This design was run with modified .lib files in place of the original ASAP7 PDK's. Gate delays, capacitances and power were changed (see the excerpt below), so these are not the results of the original ASAP7. The PDK's .lef, .gds and wire RC files are unchanged.

==> src/rtl/serial_sub_pkg.sv <==
// Shared types and sizing helpers for the bit-serial subtractor.
package serial_sub_pkg;

    typedef enum logic [1:0] {
        IDLE  = 2'd0,
        SHIFT = 2'd1,
        DONE  = 2'd2
    } state_e;

    // Bit-counter width; never narrower than one bit.
    function automatic int cnt_width(input int width);
        return (width > 1) ? $clog2(width) : 1;
    endfunction

endpackage

==> src/rtl/serial_subtractor_fs_bit.sv <==
// Combinational 1-bit full subtractor cell: d = a - b - bi, with borrow-out.
module fs_bit (
    input  logic i_a,
    input  logic i_b,
    input  logic i_bi,
    output logic o_d,
    output logic o_bo
);

    assign o_d  = i_a ^ i_b ^ i_bi;
    assign o_bo = (~i_a & i_b) | (~(i_a ^ i_b) & i_bi);

endmodule

==> src/rtl/serial_subtractor.sv <==
// Bit-serial WIDTH-bit subtractor D = A - B - BIN, LSB-first, start/ready in, valid/ack out.
// Define SERIAL_SUB_SIGNED_OVF_EN to add the o_ovf signed-overflow output.
module serial_subtractor
    import serial_sub_pkg::*;
#(
    parameter int WIDTH = 8
) (
    input  logic             i_clk,
    input  logic             i_rst_n,
    input  logic             i_start,
    input  logic [WIDTH-1:0] i_a,
    input  logic [WIDTH-1:0] i_b,
    input  logic             i_bin,
    output logic             o_ready,
    output logic             o_valid,
    input  logic             i_ack,
    output logic [WIDTH-1:0] o_d,
    output logic             o_bo
`ifdef SERIAL_SUB_SIGNED_OVF_EN
    ,
    output logic             o_ovf
`endif
);

    localparam int               CNT_W = cnt_width(WIDTH);
    localparam logic [CNT_W-1:0] LAST  = CNT_W'(WIDTH - 1);

    state_e           r_state;
    state_e           w_next;
    logic [WIDTH-1:0] r_a;
    logic [WIDTH-1:0] r_b;
    logic [WIDTH-1:0] r_d;
    logic             r_br;
    logic             r_bo;
    logic [CNT_W-1:0] r_cnt;
    logic             w_accept;
    logic             w_last;
    logic             w_d;
    logic             w_bo;

    assign w_accept = (r_state == IDLE) & i_start;
    assign w_last   = (r_state == SHIFT) & (r_cnt == LAST);

    fs_bit u_fs_bit (
        .i_a  (r_a[0]),
        .i_b  (r_b[0]),
        .i_bi (r_br),
        .o_d  (w_d),
        .o_bo (w_bo)
    );

    // NOTE: sequential state uses non-blocking assignments so every flop samples pre-edge values.
    always_ff @(posedge i_clk or negedge i_rst_n) begin
        if (!i_rst_n) begin
            r_state <= IDLE;
        end else begin
            r_state <= w_next;
        end
    end

    // NOTE: every output of this block gets a default first so no latch is inferred.
    always_comb begin
        w_next  = r_state;
        o_ready = 1'b0;
        o_valid = 1'b0;
        case (r_state)
            IDLE: begin
                o_ready = 1'b1;
                if (i_start) w_next = SHIFT;
            end
            SHIFT: begin
                if (r_cnt == LAST) w_next = DONE;
            end
            DONE: begin
                o_valid = 1'b1;
                if (i_ack) w_next = IDLE;
            end
            default: w_next = IDLE;
        endcase
    end

    // D fills from the MSB side so bit 0 lands in place after WIDTH shifts.
    always_ff @(posedge i_clk or negedge i_rst_n) begin
        if (!i_rst_n) begin
            r_a   <= '0;
            r_b   <= '0;
            r_d   <= '0;
            r_br  <= 1'b0;
            r_bo  <= 1'b0;
            r_cnt <= '0;
        end else if (w_accept) begin
            r_a   <= i_a;
            r_b   <= i_b;
            r_br  <= i_bin;
            r_cnt <= '0;
        end else if (r_state == SHIFT) begin
            r_a   <= r_a >> 1;
            r_b   <= r_b >> 1;
            r_br  <= w_bo;
            r_d   <= {w_d, r_d[WIDTH-1:1]};
            r_cnt <= r_cnt + CNT_W'(1);
            if (w_last) r_bo <= w_bo;
        end
    end

    assign o_d  = r_d;
    assign o_bo = r_bo;

`ifdef SERIAL_SUB_SIGNED_OVF_EN
    logic r_ovf;

    // On the last bit r_a[0]/r_b[0] hold the operand MSBs and w_d is the result MSB.
    always_ff @(posedge i_clk or negedge i_rst_n) begin
        if (!i_rst_n) begin
            r_ovf <= 1'b0;
        end else if (w_last) begin
            r_ovf <= (r_a[0] ^ r_b[0]) & (r_a[0] ^ w_d);
        end
    end

    assign o_ovf = r_ovf;
`endif

endmodule

==> config.mk <==
export PLATFORM = asap7
export DESIGN_NAME = serial_subtractor
export DESIGN_NICKNAME = d
export VERILOG_FILES = /design/src/rtl/serial_sub_pkg.sv /design/src/rtl/serial_subtractor_fs_bit.sv /design/src/rtl/serial_subtractor.sv
export SDC_FILE = /design/constraint.sdc
export NUM_CORES = 1
export LEC_CHECK = 0
export BUFFER_PORTS_ARGS = -buffer_cell BUFx2_ASAP7_75t_R
export CORE_MARGIN = 1.5
export CORE_UTILIZATION = 60
export CORNER = TC
export DETAILED_ROUTE_END_ITERATION = 7
export GPL_TIMING_DRIVEN = 0
export HOLD_SLACK_MARGIN = 12.0
export PLACE_DENSITY = 0.89
export SLEW_MARGIN = 20
export SYNTH_ARGS = -nofsm -noshare
export SYNTH_HDL_FRONTEND = slang
export SYNTH_SLANG_ARGS = --single-unit
export TC_NLDM_LIB_FILES = /design/modified/asap7sc7p5t_AO_RVT_TT_nldm_211120.lib /design/modified/asap7sc7p5t_INVBUF_RVT_TT_nldm_220122.lib /design/modified/asap7sc7p5t_OA_RVT_TT_nldm_211120.lib /design/modified/asap7sc7p5t_SIMPLE_RVT_TT_nldm_211120.lib /design/modified/asap7sc7p5t_SEQ_RVT_TT_nldm_220123.lib
export TNS_END_PERCENT = 100
==> constraint.sdc <==
# times in ps, capacitances in fF
create_clock -name i_clk -period 900 [get_ports i_clk]
set_input_delay 180 -clock i_clk [delete_from_list [all_inputs] [get_ports i_clk]]
set_output_delay 180 -clock i_clk [all_outputs]
set_load 5 [all_outputs]
==> asap7_excerpts/config.mk <==
# Excerpt of asap7/config.mk
# A value set with ?= is a default, which the design's own settings replace.
export DONT_USE_CELLS          = *x1p*_ASAP7* *xp*_ASAP7*
export DONT_USE_CELLS          += SDF* ICG*
export PLACE_DENSITY ?= 0.60
export MIN_ROUTING_LAYER       ?= M2
export MIN_CLK_ROUTING_LAYER   ?= M4
export MAX_ROUTING_LAYER       ?= M7
==> asap7_excerpts/tech.lef <==
# Excerpt of asap7/lef/asap7_tech_1x_201209.lef
LAYER M1
  TYPE ROUTING ;
  DIRECTION VERTICAL ;
  PITCH 0.036 ;
  WIDTH 0.018 ;
END M1
LAYER M2
  TYPE ROUTING ;
  DIRECTION HORIZONTAL ;
  WIDTH 0.018 ;
  PITCH 0.045 0.036 ;
END M2
LAYER M3
  TYPE ROUTING ;
  DIRECTION VERTICAL ;
  PITCH 0.036 ;
  WIDTH 0.018 ;
END M3
LAYER M4
  TYPE ROUTING ;
  DIRECTION HORIZONTAL ;
  PITCH 0.048 ;
  WIDTH 0.024 ;
END M4
LAYER M5
  TYPE ROUTING ;
  DIRECTION VERTICAL ;
  PITCH 0.048 ;
  WIDTH 0.024 ;
END M5
LAYER M6
  TYPE ROUTING ;
  DIRECTION HORIZONTAL ;
  PITCH 0.064 ;
  WIDTH 0.032 ;
END M6
LAYER M7
  TYPE ROUTING ;
  DIRECTION VERTICAL ;
  PITCH 0.064 ;
  WIDTH 0.032 ;
  TYPE ROUTING ;
  DIRECTION VERTICAL ;
END M7
# Excerpt of asap7/lef/asap7sc7p5t_28_R_1x_220121a.lef
SITE asap7sc7p5t
  CLASS CORE ;
  SIZE 0.054 BY 0.270 ;
END asap7sc7p5t
==> asap7_excerpts/setRC.tcl <==
# Excerpt of asap7/setRC.tcl
# Resistance in kohm and capacitance in fF, per um of wire. Final timing uses extracted values instead.
set_layer_rc -layer M2 -resistance 4.62311E-02 -capacitance 1.84542E-01
set_layer_rc -layer M3 -resistance 3.63251E-02 -capacitance 1.53955E-01
set_layer_rc -layer M4 -resistance 2.03083E-02 -capacitance 1.89434E-01
set_layer_rc -layer M5 -resistance 1.93005E-02 -capacitance 1.71593E-01
set_layer_rc -layer M6 -resistance 1.18619E-02 -capacitance 1.76146E-01
set_layer_rc -layer M7 -resistance 1.25311E-02 -capacitance 1.47030E-01
set_wire_rc -signal -resistance 3.23151E-02 -capacitance 1.73323E-01
set_wire_rc -clock -resistance 5.13971E-02 -capacitance 1.44549E-01
==> asap7_excerpts/modified/cells.lib <==
/* Modified .lib (not the original ASAP7 values) */
/* Excerpt of the modified library that the flow read. Cells: for some kinds of gate, the type with
   the most instances after synthesis. Some cells of the worst setup path after layout are included.
   Delay tables are given for some arcs of that path, cut to the rows and columns near its slews and
   loads. Further tables are examples, with their first few index points only. Units and nominal
   conditions, the same in each file, are given once. Everything else is left out. */
/* /design/modified/asap7sc7p5t_AO_RVT_TT_nldm_211120.lib (modified) */
library (asap7sc7p5t_AO_RVT_TT_nldm_211120) {
  delay_model : table_lookup;
  capacitive_load_unit (1,ff);
  leakage_power_unit : "1pW";
  time_unit : "1ps";
  voltage_unit : "1V";
  nom_voltage : 0.7;
  lu_table_template (delay_template_7x7_x1) {
    variable_1 : input_net_transition;
    variable_2 : total_output_net_capacitance;
  }
  power_lut_template (power_template_7x7_x1) {
    variable_1 : input_transition_time;
    variable_2 : total_output_net_capacitance;
  }
  cell (AO21x1_ASAP7_75t_R) {
    area : 0.08748;
    leakage_power () {
      value : 213.546;
    }
    pin (Y) {
      direction : output;
      function : "(A1 * A2) + (B)";
      timing () {
        related_pin : "A1";
        timing_sense : positive_unate;
        timing_type : combinational;
        cell_rise (delay_template_7x7_x1) {
          index_1 ("5, 10, 20");
          index_2 ("0.72, 1.44, 2.88");
          values ( \
            "19.5211, 23.3525, 30.3147", \
            "20.8182, 24.6478, 31.6036", \
            "23.2008, 27.0345, 34.0045" \
          );
        }
      }
      internal_power () {
        related_pin : "B";
        when : "(!A1 * !A2)";
        rise_power (power_template_7x7_x1) {
          index_1 ("5, 10");
          index_2 ("0.72, 1.44");
          values ( \
            "0.106126, 0.110382", \
            "0.101758, 0.105774" \
          );
        }
      }
    }
    pin (A1) {
      direction : input;
      capacitance : 0.583826;
      rise_capacitance : 0.583826;
      fall_capacitance : 0.574853;
    }
    pin (A2) {
      direction : input;
      capacitance : 0.598521;
      rise_capacitance : 0.598521;
      fall_capacitance : 0.59809;
    }
    pin (B) {
      direction : input;
      capacitance : 0.599274;
      rise_capacitance : 0.592735;
      fall_capacitance : 0.599274;
    }
  }
}
/* /design/modified/asap7sc7p5t_INVBUF_RVT_TT_nldm_220122.lib (modified) */
library (asap7sc7p5t_INVBUF_RVT_TT_nldm_211120) {
  lu_table_template (delay_template_7x7_x1) {
    variable_1 : input_net_transition;
    variable_2 : total_output_net_capacitance;
  }
  cell (BUFx2_ASAP7_75t_R) {
    area : 0.0729;
    leakage_power () {
      value : 218.282;
    }
    pin (Y) {
      direction : output;
      function : "A";
      timing () {
        related_pin : "A";
        timing_sense : positive_unate;
        timing_type : combinational;
        cell_rise (delay_template_7x7_x1) {
          index_1 ("5, 10, 20");
          index_2 ("1.44, 2.88, 5.76, 11.52");
          values ( \
            "19.5386, 23.364, 30.2573, 43.4544", \
            "21.5895, 25.3346, 32.3542, 45.4728", \
            "25.3168, 29.0871, 35.95, 49.0655" \
          );
        }
      }
    }
    pin (A) {
      direction : input;
      capacitance : 0.496879;
      rise_capacitance : 0.496879;
      fall_capacitance : 0.496834;
    }
  }
  cell (INVx1_ASAP7_75t_R) {
    area : 0.04374;
    leakage_power () {
      value : 91.0627;
    }
    pin (Y) {
      direction : output;
      function : "!A";
      timing () {
        related_pin : "A";
        timing_sense : negative_unate;
        timing_type : combinational;
        cell_rise (delay_template_7x7_x1) {
          index_1 ("10, 20, 40");
          index_2 ("1.44, 2.88, 5.76");
          values ( \
            "12.6613, 18.8711, 31.3244", \
            "16.6428, 23.0694, 35.3787", \
            "22.5615, 30.7773, 43.5585" \
          );
        }
      }
    }
    pin (A) {
      direction : input;
      capacitance : 0.51454;
      rise_capacitance : 0.51454;
      fall_capacitance : 0.514307;
    }
  }
}
/* /design/modified/asap7sc7p5t_OA_RVT_TT_nldm_211120.lib (modified) */
library (asap7sc7p5t_OA_RVT_TT_nldm_211120) {
  lu_table_template (delay_template_7x7_x1) {
    variable_1 : input_net_transition;
    variable_2 : total_output_net_capacitance;
  }
  cell (OA21x2_ASAP7_75t_R) {
    area : 0.10206;
    leakage_power () {
      value : 266.733;
    }
    pin (Y) {
      direction : output;
      function : "(A1 * B) + (A2 * B)";
      timing () {
        related_pin : "A1";
        timing_sense : positive_unate;
        timing_type : combinational;
        cell_rise (delay_template_7x7_x1) {
          index_1 ("5, 10, 20");
          index_2 ("1.44, 2.88");
          values ( \
            "32.3937, 38.0576", \
            "34.7295, 40.3894", \
            "39.8133, 45.3873" \
          );
        }
      }
    }
    pin (A1) {
      direction : input;
      capacitance : 0.493669;
      rise_capacitance : 0.486959;
      fall_capacitance : 0.493669;
    }
    pin (A2) {
      direction : input;
      capacitance : 0.520553;
      rise_capacitance : 0.519692;
      fall_capacitance : 0.520553;
    }
    pin (B) {
      direction : input;
      capacitance : 0.509662;
      rise_capacitance : 0.509662;
      fall_capacitance : 0.502949;
    }
  }
}
/* /design/modified/asap7sc7p5t_SIMPLE_RVT_TT_nldm_211120.lib (modified) */
library (asap7sc7p5t_SIMPLE_RVT_TT_nldm_211120) {
  lu_table_template (delay_template_7x7_x1) {
    variable_1 : input_net_transition;
    variable_2 : total_output_net_capacitance;
  }
  power_lut_template (power_template_7x7_x1) {
    variable_1 : input_transition_time;
    variable_2 : total_output_net_capacitance;
  }
  cell (AND2x2_ASAP7_75t_R) {
    area : 0.08748;
    pin (Y) {
      direction : output;
      function : "(A * B)";
      timing () {
        related_pin : "B";
        timing_sense : positive_unate;
        timing_type : combinational;
        cell_rise (delay_template_7x7_x1) {
          index_1 ("40, 80");
          index_2 ("1.44, 2.88");
          values ( \
            "37.0657, 41.7219", \
            "45.6251, 50.332" \
          );
        }
      }
    }
    pin (A) {
      direction : input;
      capacitance : 0.41566;
      rise_capacitance : 0.41566;
      fall_capacitance : 0.404289;
    }
    pin (B) {
      direction : input;
      capacitance : 0.452637;
      rise_capacitance : 0.452381;
      fall_capacitance : 0.452637;
    }
  }
  cell (AND3x1_ASAP7_75t_R) {
    area : 0.08748;
    leakage_power () {
      value : 225.702;
    }
    pin (Y) {
      direction : output;
      function : "(A * B * C)";
      internal_power () {
        related_pin : "C";
        rise_power (power_template_7x7_x1) {
          index_1 ("5, 10, 20");
          index_2 ("0.72, 1.44");
          values ( \
            "0.0663434, 0.0692374", \
            "0.0641617, 0.0669231", \
            "0.0609454, 0.0634508" \
          );
        }
      }
    }
    pin (A) {
      direction : input;
      capacitance : 0.507189;
      rise_capacitance : 0.506628;
      fall_capacitance : 0.507189;
    }
    pin (B) {
      direction : input;
      capacitance : 0.475593;
      rise_capacitance : 0.475593;
      fall_capacitance : 0.465347;
    }
    pin (C) {
      direction : input;
      capacitance : 0.474969;
      rise_capacitance : 0.474969;
      fall_capacitance : 0.463778;
    }
  }
  cell (FAx1_ASAP7_75t_R) {
    area : 0.20412;
    leakage_power () {
      value : 356.478;
    }
    pin (CON) {
      direction : output;
      function : "(!A * !B) + (!A * !CI) + (!B * !CI)";
      timing () {
        related_pin : "A";
        timing_sense : negative_unate;
        timing_type : combinational;
        cell_rise (delay_template_7x7_x1) {
          index_1 ("5, 10");
          index_2 ("0.72, 1.44, 2.88");
          values ( \
            "18.4578, 23.8724, 34.6422", \
            "19.9953, 25.4615, 36.2182" \
          );
        }
      }
    }
    pin (SN) {
      direction : output;
      function : "(A * B * !CI) + (A * !B * CI) + (!A * B * CI) + (!A * !B * !CI)";
    }
    pin (A) {
      direction : input;
      capacitance : 2.0462;
      rise_capacitance : 2.04208;
      fall_capacitance : 2.0462;
    }
    pin (B) {
      direction : input;
      capacitance : 2.23632;
      rise_capacitance : 2.23536;
      fall_capacitance : 2.23632;
    }
    pin (CI) {
      direction : input;
      capacitance : 1.6738;
      rise_capacitance : 1.67138;
      fall_capacitance : 1.6738;
    }
  }
  cell (NAND2x2_ASAP7_75t_R) {
    area : 0.1458;
    leakage_power () {
      value : 434.281;
    }
    pin (Y) {
      direction : output;
      function : "(!A) + (!B)";
      timing () {
        related_pin : "A";
        timing_sense : negative_unate;
        timing_type : combinational;
        cell_rise (delay_template_7x7_x1) {
          index_1 ("5, 10");
          index_2 ("1.44, 2.88");
          values ( \
            "17.4205, 22.5515", \
            "20.2825, 25.3436" \
          );
        }
      }
    }
    pin (A) {
      direction : input;
      capacitance : 2.2488;
      rise_capacitance : 2.2488;
      fall_capacitance : 2.16162;
    }
    pin (B) {
      direction : input;
      capacitance : 2.38624;
      rise_capacitance : 2.38462;
      fall_capacitance : 2.38624;
    }
  }
  cell (NOR2x1_ASAP7_75t_R) {
    area : 0.08748;
    leakage_power () {
      value : 192.027;
    }
    pin (Y) {
      direction : output;
      function : "(!A * !B)";
      timing () {
        related_pin : "A";
        timing_sense : negative_unate;
        timing_type : combinational;
        cell_rise (delay_template_7x7_x1) {
          index_1 ("5, 10");
          index_2 ("0.72, 1.44");
          values ( \
            "11.0154, 14.3454", \
            "12.8, 16.1562" \
          );
        }
      }
    }
    pin (A) {
      direction : input;
      capacitance : 1.08147;
      rise_capacitance : 1.04084;
      fall_capacitance : 1.08147;
    }
    pin (B) {
      direction : input;
      capacitance : 1.09855;
      rise_capacitance : 1.09855;
      fall_capacitance : 1.09589;
    }
  }
  cell (OR3x1_ASAP7_75t_R) {
    area : 0.08748;
    leakage_power () {
      value : 151.143;
    }
    pin (Y) {
      direction : output;
      function : "(A) + (B) + (C)";
      timing () {
        related_pin : "A";
        timing_sense : positive_unate;
        timing_type : combinational;
        cell_rise (delay_template_7x7_x1) {
          index_1 ("5, 10");
          index_2 ("0.72, 1.44, 2.88");
          values ( \
            "14.7682, 18.1652, 24.6206", \
            "16.6282, 20.0187, 26.4844" \
          );
        }
      }
    }
    pin (A) {
      direction : input;
      capacitance : 0.544188;
      rise_capacitance : 0.544188;
      fall_capacitance : 0.542259;
    }
    pin (B) {
      direction : input;
      capacitance : 0.508817;
      rise_capacitance : 0.498404;
      fall_capacitance : 0.508817;
    }
    pin (C) {
      direction : input;
      capacitance : 0.50908;
      rise_capacitance : 0.497695;
      fall_capacitance : 0.50908;
    }
  }
  cell (TIEHIx1_ASAP7_75t_R) {
    area : 0.04374;
    leakage_power () {
      value : 1.92903;
    }
    pin (H) {
      direction : output;
      function : "1";
    }
  }
}
/* /design/modified/asap7sc7p5t_SEQ_RVT_TT_nldm_220123.lib (modified) */
library (asap7sc7p5t_SEQ_RVT_TT_nldm_220123) {
  lu_table_template (delay_template_7x7) {
    variable_1 : input_net_transition;
    variable_2 : total_output_net_capacitance;
  }
  power_lut_template (passive_power_template_7x1) {
    variable_1 : input_transition_time;
  }
  cell (DFFASRHQNx1_ASAP7_75t_R) {
    area : 0.37908;
    leakage_power () {
      value : 617.508;
    }
    pin (QN) {
      direction : output;
      function : "IQN";
      timing () {
        related_pin : "CLK";
        timing_sense : non_unate;
        timing_type : rising_edge;
        cell_fall (delay_template_7x7) {
          index_1 ("20, 40, 80");
          index_2 ("0.72, 1.44, 2.88");
          values ( \
            "83.7824, 92.2967, 105.567", \
            "92.0431, 100.568, 113.842", \
            "104.013, 112.566, 125.844" \
          );
        }
      }
    }
    pin (CLK) {
      direction : input;
      capacitance : 0.416609;
      rise_capacitance : 0.416609;
      fall_capacitance : 0.414986;
      internal_power () {
        when : "(!D * !RESETN * !SETN * !QN)";
        rise_power (passive_power_template_7x1) {
          index_1 ("5, 10");
          values ( \
            "0.275024, 0.272031" \
          );
        }
      }
    }
    pin (D) {
      direction : input;
      capacitance : 0.505511;
      rise_capacitance : 0.505511;
      fall_capacitance : 0.50288;
    }
    pin (RESETN) {
      direction : input;
      capacitance : 0.665811;
      rise_capacitance : 0.665811;
      fall_capacitance : 0.663592;
    }
    pin (SETN) {
      direction : input;
      capacitance : 0.971505;
      rise_capacitance : 0.969516;
      fall_capacitance : 0.971505;
    }
    ff (IQN,IQNN) {
      clear : "!SETN";
      clocked_on : "CLK";
      next_state : "!D";
      preset : "!RESETN";
    }
  }
}
Results with the modified .lib:
# After elaboration in Yosys (flattened, before gate mapping)
# Index checks and enable logic that the tools add are counted.
totals:
  ff_bits: 31
  inputBits: 21
  output_inout_bits: 11
  elab_cells: 43
op_classes:
  reduce_logical: 5
  eq_ne: 6
  n_bitwise: 10
  addsub: 1
  n_mux: 14
ops:
  columns: ["operator", "count"]
  rows:
  - ["$mux W8", 4]
  - ["$mux W2", 3]
  - ["$mux W3", 2]
  - ["$ne A2 B2 Y1 const B", 3]
  - ["$pmux W2 S3", 1]
  - ["$reduce_and A3 Y1", 2]
  - ["$and A1 B1 Y1", 4]
  - ["$mux W1", 4]
  - ["$add A3 B1 Y3 const B", 1]
  - ["$eq A3 B3 Y1 const B", 1]
  - ["$not A1 Y1", 3]
  - ["$eq A2 B1 Y1 const B", 1]
  - ["$eq A2 B2 Y1 const B", 1]
  - ["$logic_not A2 Y1", 1]
  - ["$reduce_and A2 Y1", 1]
  - ["$reduce_bool A2 Y1", 1]
  - ["$xor A1 B1 Y1", 2]
  - ["$or A1 B1 Y1", 1]

# Logic depth before layout (Yosys ltp)
logic_depth:
  depth_word: 6
  ltp_mapped: 7
  ltp_nobuf: 4

# By module
# Synthesis repeated with hierarchy kept, for this count alone.
hier_totals:
  cells_unflattened: 156
  area_unflattened_um2: 23.474
by_module_without_submodules:
  columns: ["module", "seq_area_each_um2", "area_each_um2", "cells_per_inst", "n_inst"]
  rows:
  - ["serial_subtractor", 11.751, 23.124, 153, 1]
  - ["fs_bit", 0.000, 0.350, 3, 1]

# Worst setup path after synthesis
# No wires, ideal clock.
synth_path:
  kind: "reg2out"
  startpoint: "register r_state[1]"
  endpoint: "output port o_valid"
  path_buffers: 1
  required_ps: 720.0
  path_slack_ps: 530.1
  arrival_ps: 189.9
  stages_incl_launch_ff: 4
  path_cell_list: "DFFASRHQNx1 BUFx6f INVx1 AND2x2"
synth_via:
  elab_chain_cells: 2
synth_rtl:
  columns: ["item", "line_no", "rtl"]
  rows:
  - ["from (decl)", "serial_subtractor.sv:28", "state_e r_state;"]
  - ["from (signal assigned)", "serial_subtractor.sv:57", "r_state <= w_next;"]
  - ["$eq A2 B2 Y1", "serial_subtractor.sv:66", "case (r_state)"]
  - ["$mux W1", "serial_subtractor.sv:66", null]
  - ["to (decl)", "serial_subtractor.sv:15", "output logic o_valid,"]
# Every way passes these cells.

# Final worst setup path
# Same ends and word-level chain as after synthesis.

# Use of the excerpt's cells after synthesis
synth_cells_by_type:
  columns: ["cell_type", "count", "total_area_um2"]
  rows:
  - ["DFFASRHQNx1", 31, 11.751]
  - ["INVx1", 23, 1.006]
  - ["AO21x1", 17, 1.487]
  - ["AND3x1", 16, 1.400]
  - ["NOR2x1", 13, 1.137]
  - ["OA21x2", 10, 1.021]
  - ["OR3x1", 9, 0.787]
  - ["BUFx2", 5, 0.364]
  - ["NAND2x2", 2, 0.292]
  - ["AND2x2", 2, 0.175]
  - ["FAx1", 1, 0.204]
  - ["TIEHIx1", 1, 0.044]
  - ["types not in the excerpt (10)", 29, 3.805]
  - ["all cells", 159, 23.474]

# Worst setup path after layout, arc by arc
# Extracted parasitics: loads include the wires, and delays are computed at the effective capacitance, not at the whole load.
layout_path_start:
  kind: "reg2out"
  launch_clk_at_ps: 56.8
layout_arcs:
  columns: ["cell_type", "arc", "edge_in_out", "wire_delay_in_ps", "in_slew_ps", "output_load_fF", "arc_delay_ps", "t_out_ps"]
  rows:
  - ["DFFASRHQNx1", "CLK->QN", "rise->fall", 0.0, 31.8, 1.28, 95.2, 152.0]
  - ["BUFx6f", "A->Y", "fall->fall", 0.1, 38.1, 8.41, 34.4, 186.6]
  - ["INVx1", "A->Y", "fall->rise", 1.0, 18.9, 5.43, 33.1, 220.7]
  - ["AND2x2", "B->Y", "rise->rise", 0.1, 57.4, 1.15, 39.8, 260.7]
  - ["BUFx2", "A->Y", "rise->rise", 0.1, 15.0, 5.21, 32.6, 293.3]
layout_path_end:
  arrival_ps: 293.9
  required_ps: 720.0
  path_slack_ps: 426.1

Results with the modified .lib:
==> results_dict.tcl <==
set metrics [dict create \
    outcome "completed" \
    wire_per_inst_um 1.58 \
    initial_utilization_pct 63.6 \
    setup_violations 0 \
    holdPathStages 1 \
    path_class "flop to primary output" \
    synth-seq-cells 31 \
    ant_nets 0 \
    vdd_drop_max_v 0.00213 \
    path_delay_family "buffers and inverters" \
    tns_ps 0 \
    synthesis.area_um2 23.5 \
    dp.final_hpwl_um 333 \
    yosysWarnings 1 \
    comb_power_share_pct 52.0 \
    switching_power_uw 87.0 \
    p_per_area_mw_per_mm2 7460 \
    grt_first_pass_wirelength_um 719 \
    min_from "o_bo" \
    cts_resized 0 \
    cts_tree "built" \
    wl_m3_um 230 \
    period_share_pct 52.7 \
    hold_viol 0 \
    dieArea_um2 85.6 \
    wl_um 431 \
    core_area_um2 36.9 \
    seq_area_frac_synth_pct 50.1 \
    drv_slew 0 \
    path_cells "BUFx6f -> INVx1 -> AND2x2 -> BUFx2" \
    grt.overflow.total 0 \
    die_h_um 9.25 \
    cp.arrival_ps 294 \
    via_count 1659 \
    holdCritPathClass "flop to flop" \
    grt_max_degree 32 \
    numCtsBuffers 5 \
    reg2reg_from "r_state[0]" \
    gr-usage-all-layers_pct 6.44 \
    crit_path_end_kind "primary output" \
    slew_headroom_pct 56.1 \
    wl_m4_um 44 \
    wirelength_m2_um 139 \
    ctsRootBufferMaster "BUFx2" \
    gp_congestion 0.504 \
    fin_crit_ps 474 \
    final_layout_size_suffix_gt1_share_pct 29.8 \
    internal-power_uw 129 \
    syn_inst 159 \
    row_count 22 \
    rsz0062_at_grt "false" \
    avgSynthCellArea_um2 0.148 \
    port-buffer-count 31 \
    path_max_fanout 10 \
    io_pins 32 \
    drtIter0Drc 39 \
    firstDrtPassIters 3 \
    slowest_delay_ps 95 \
    vias_per_cell 6.10 \
    fin_worst_skew_ps 4.88 \
    ff2ff_path_depth 5 \
    final_nets 249 \
    htree_num_levels 2 \
    worst_slew_pin_slew_ps 141 \
    holdWs_ps 81.2 \
    cp.required_ps 720 \
    cts_sinks 31 \
    min_to "o_bo" \
    start_kind "flop" \
    ys_types 22 \
    seqPwrFrac_pct 38.4 \
    path_buf_inv 3 \
    max_clock_freq_ghz 2.11 \
    maxCapViolations 0 \
    area_growth_pct 23.7 \
    path_clk_slew_ps 32 \
    ctsHoldBuffers 0 \
    drcViolationCount 0 \
    n_antenna_cell 0 \
    worst-path-stages 4 \
    clkPwrFrac_pct 9.6 \
    p_leak_nw 36.0 \
    postCtsSetupRepairBufs 0 \
    reg2reg_to "r_a[5]" \
    r2r_setup_slack_ps 574 \
    grt_pass1_vias 1532 \
    switching_share_pct 40.2 \
    clock_path_buffers 2 \
    slowest_stage "DFFASRHQNx1" \
    clk_latency_ps 57 \
    fp.dieW_um 9.25 \
]
==> final cells by class <==
class                   instances  area, um^2
flip-flops and latches         31        11.8
multi-input cells              94        9.52
fillers                       183        7.84
repair buffers                 31        2.26
tie cells                      31        1.36
well taps                      44        1.28
plain buffers                  10        1.15
inverters                      23        1.01
clock buffers                   8       0.714
==> worst register-to-register path, delay by kind of cell, from the launching register on <==
| kind | cells | stage delay (ps) |
|---|---|---|
| flip-flops | 1 | 105 |
| buffers and inverters | 2 | 99 |
| AO/OA/AOI/OAI | 2 | 51 |
| AND/OR/NAND/NOR | 1 | 45 |
==> through the flow <==
stage	total power, mW	util, %	setup slack (ps)	area (um^2)	std cells
global placement	0.194	76.8	501	28.3	264
floorplan	0.179	-	530	24.8	189
detailed placement	0.197	76.8	499	28.3	264
CTS	0.217	78.7	424	29.0	272
finish	0.217	78.7	426	29.0	272
global route	0.225	78.7	411	29.0	272
==> cell usage in the layout, fill, tap and decap left out <==
| cell | Yosys | final |
|---|---|---|
| OAI21x1 | 4 | 4 |
| INVx1 | 23 | 23 |
| NOR2x1 | 13 | 13 |
| BUFx2 | 5 | 43 |
| OA222x2 | 3 | 3 |
| NAND2x2 | 2 | 2 |
| AND3x1 | 16 | 16 |
| AND2x4 | 1 | 1 |
| AO21x1 | 17 | 17 |
| AO32x1 | 1 | 1 |
| BUFx6f | 3 | 3 |
| NOR2x2 | 1 | 1 |
| AND2x2 | 2 | 2 |
| AOI21x1 | 13 | 13 |
| OR3x1 | 9 | 9 |
| DFFASRHQNx1 | 31 | 31 |
| BUFx10 | 0 | 1 |
| AND4x1 | 1 | 1 |
| TIEHIx1 | 1 | 31 |
| FAx1 | 1 | 1 |
| BUFx12f | 1 | 1 |
| BUFx3 | 1 | 1 |
| OA21x2 | 10 | 10 |
==> registers in the layout, indices dropped and copies added, names as in the netlist <==
register / count
o_bo: 1
r_cnt: 3
r_a: 8
r_br: 1
r_state: 2
r_b: 8
o_d: 8
==> power groups by stage <==
stage,sequential [mW],clock [mW],combinational (mW)
3_3_place_gp,0.0841,0,0.110
3_5_place_dp,0.0848,0,0.112
4_1_cts,0.0833,0.0210,0.113
6_report,0.0832,0.0208,0.112
5_1_grt,0.0844,0.0223,0.118
2_1_floorplan,0.0828,0,0.0963
==> synthesized netlist by cell type (all sizes together) <==
master / count / area, um^2
NOR2: 14 / 1.28
AO32: 1 / 0.117
AND3: 16 / 1.40
OAI21: 4 / 0.467
AO21: 17 / 1.49
OA21: 10 / 1.02
FA: 1 / 0.204
TIEHI: 1 / 0.0437
BUF: 10 / 1.15
AND2: 3 / 0.321
OA222: 3 / 0.525
INV: 23 / 1.01
NAND2: 2 / 0.292
OR3: 9 / 0.787
AND4: 1 / 0.102
DFFASRHQN: 31 / 11.8
AOI21: 13 / 1.52
==> worst max path at each step <==
stage | from | slack, ps | end
after floorplan | r_state[1] | 530 | o_valid
after global placement | r_state[1] | 501 | o_valid
after detailed placement | r_state[1] | 499 | o_valid
after CTS | r_state[1] | 424 | o_valid
after global routing | r_state[1] | 411 | o_valid
final | r_state[1] | 426 | o_valid
==> metal layers <==
metal	GRT usage [%]	part of all wire (%)
M3	13.3	53
M5	2.82	4.2
M6	0	0
M7	0	0
M2	12.7	32
M4	2.77	10
==> cell families (layout without fill, tap and decap cells) <==
family,after synthesis,count (layout),share of synthesized area (%)
flip-flops,31,31,50.1
AND/OR/NAND/NOR,45,45,17.8
other,1,31,0.186
adder cells (fa/ha/maj),1,1,0.870
buffers and inverters,33,72,9.19
AO/OA/AOI/OAI,48,48,21.9
Power figures use the tool's default switching activity.
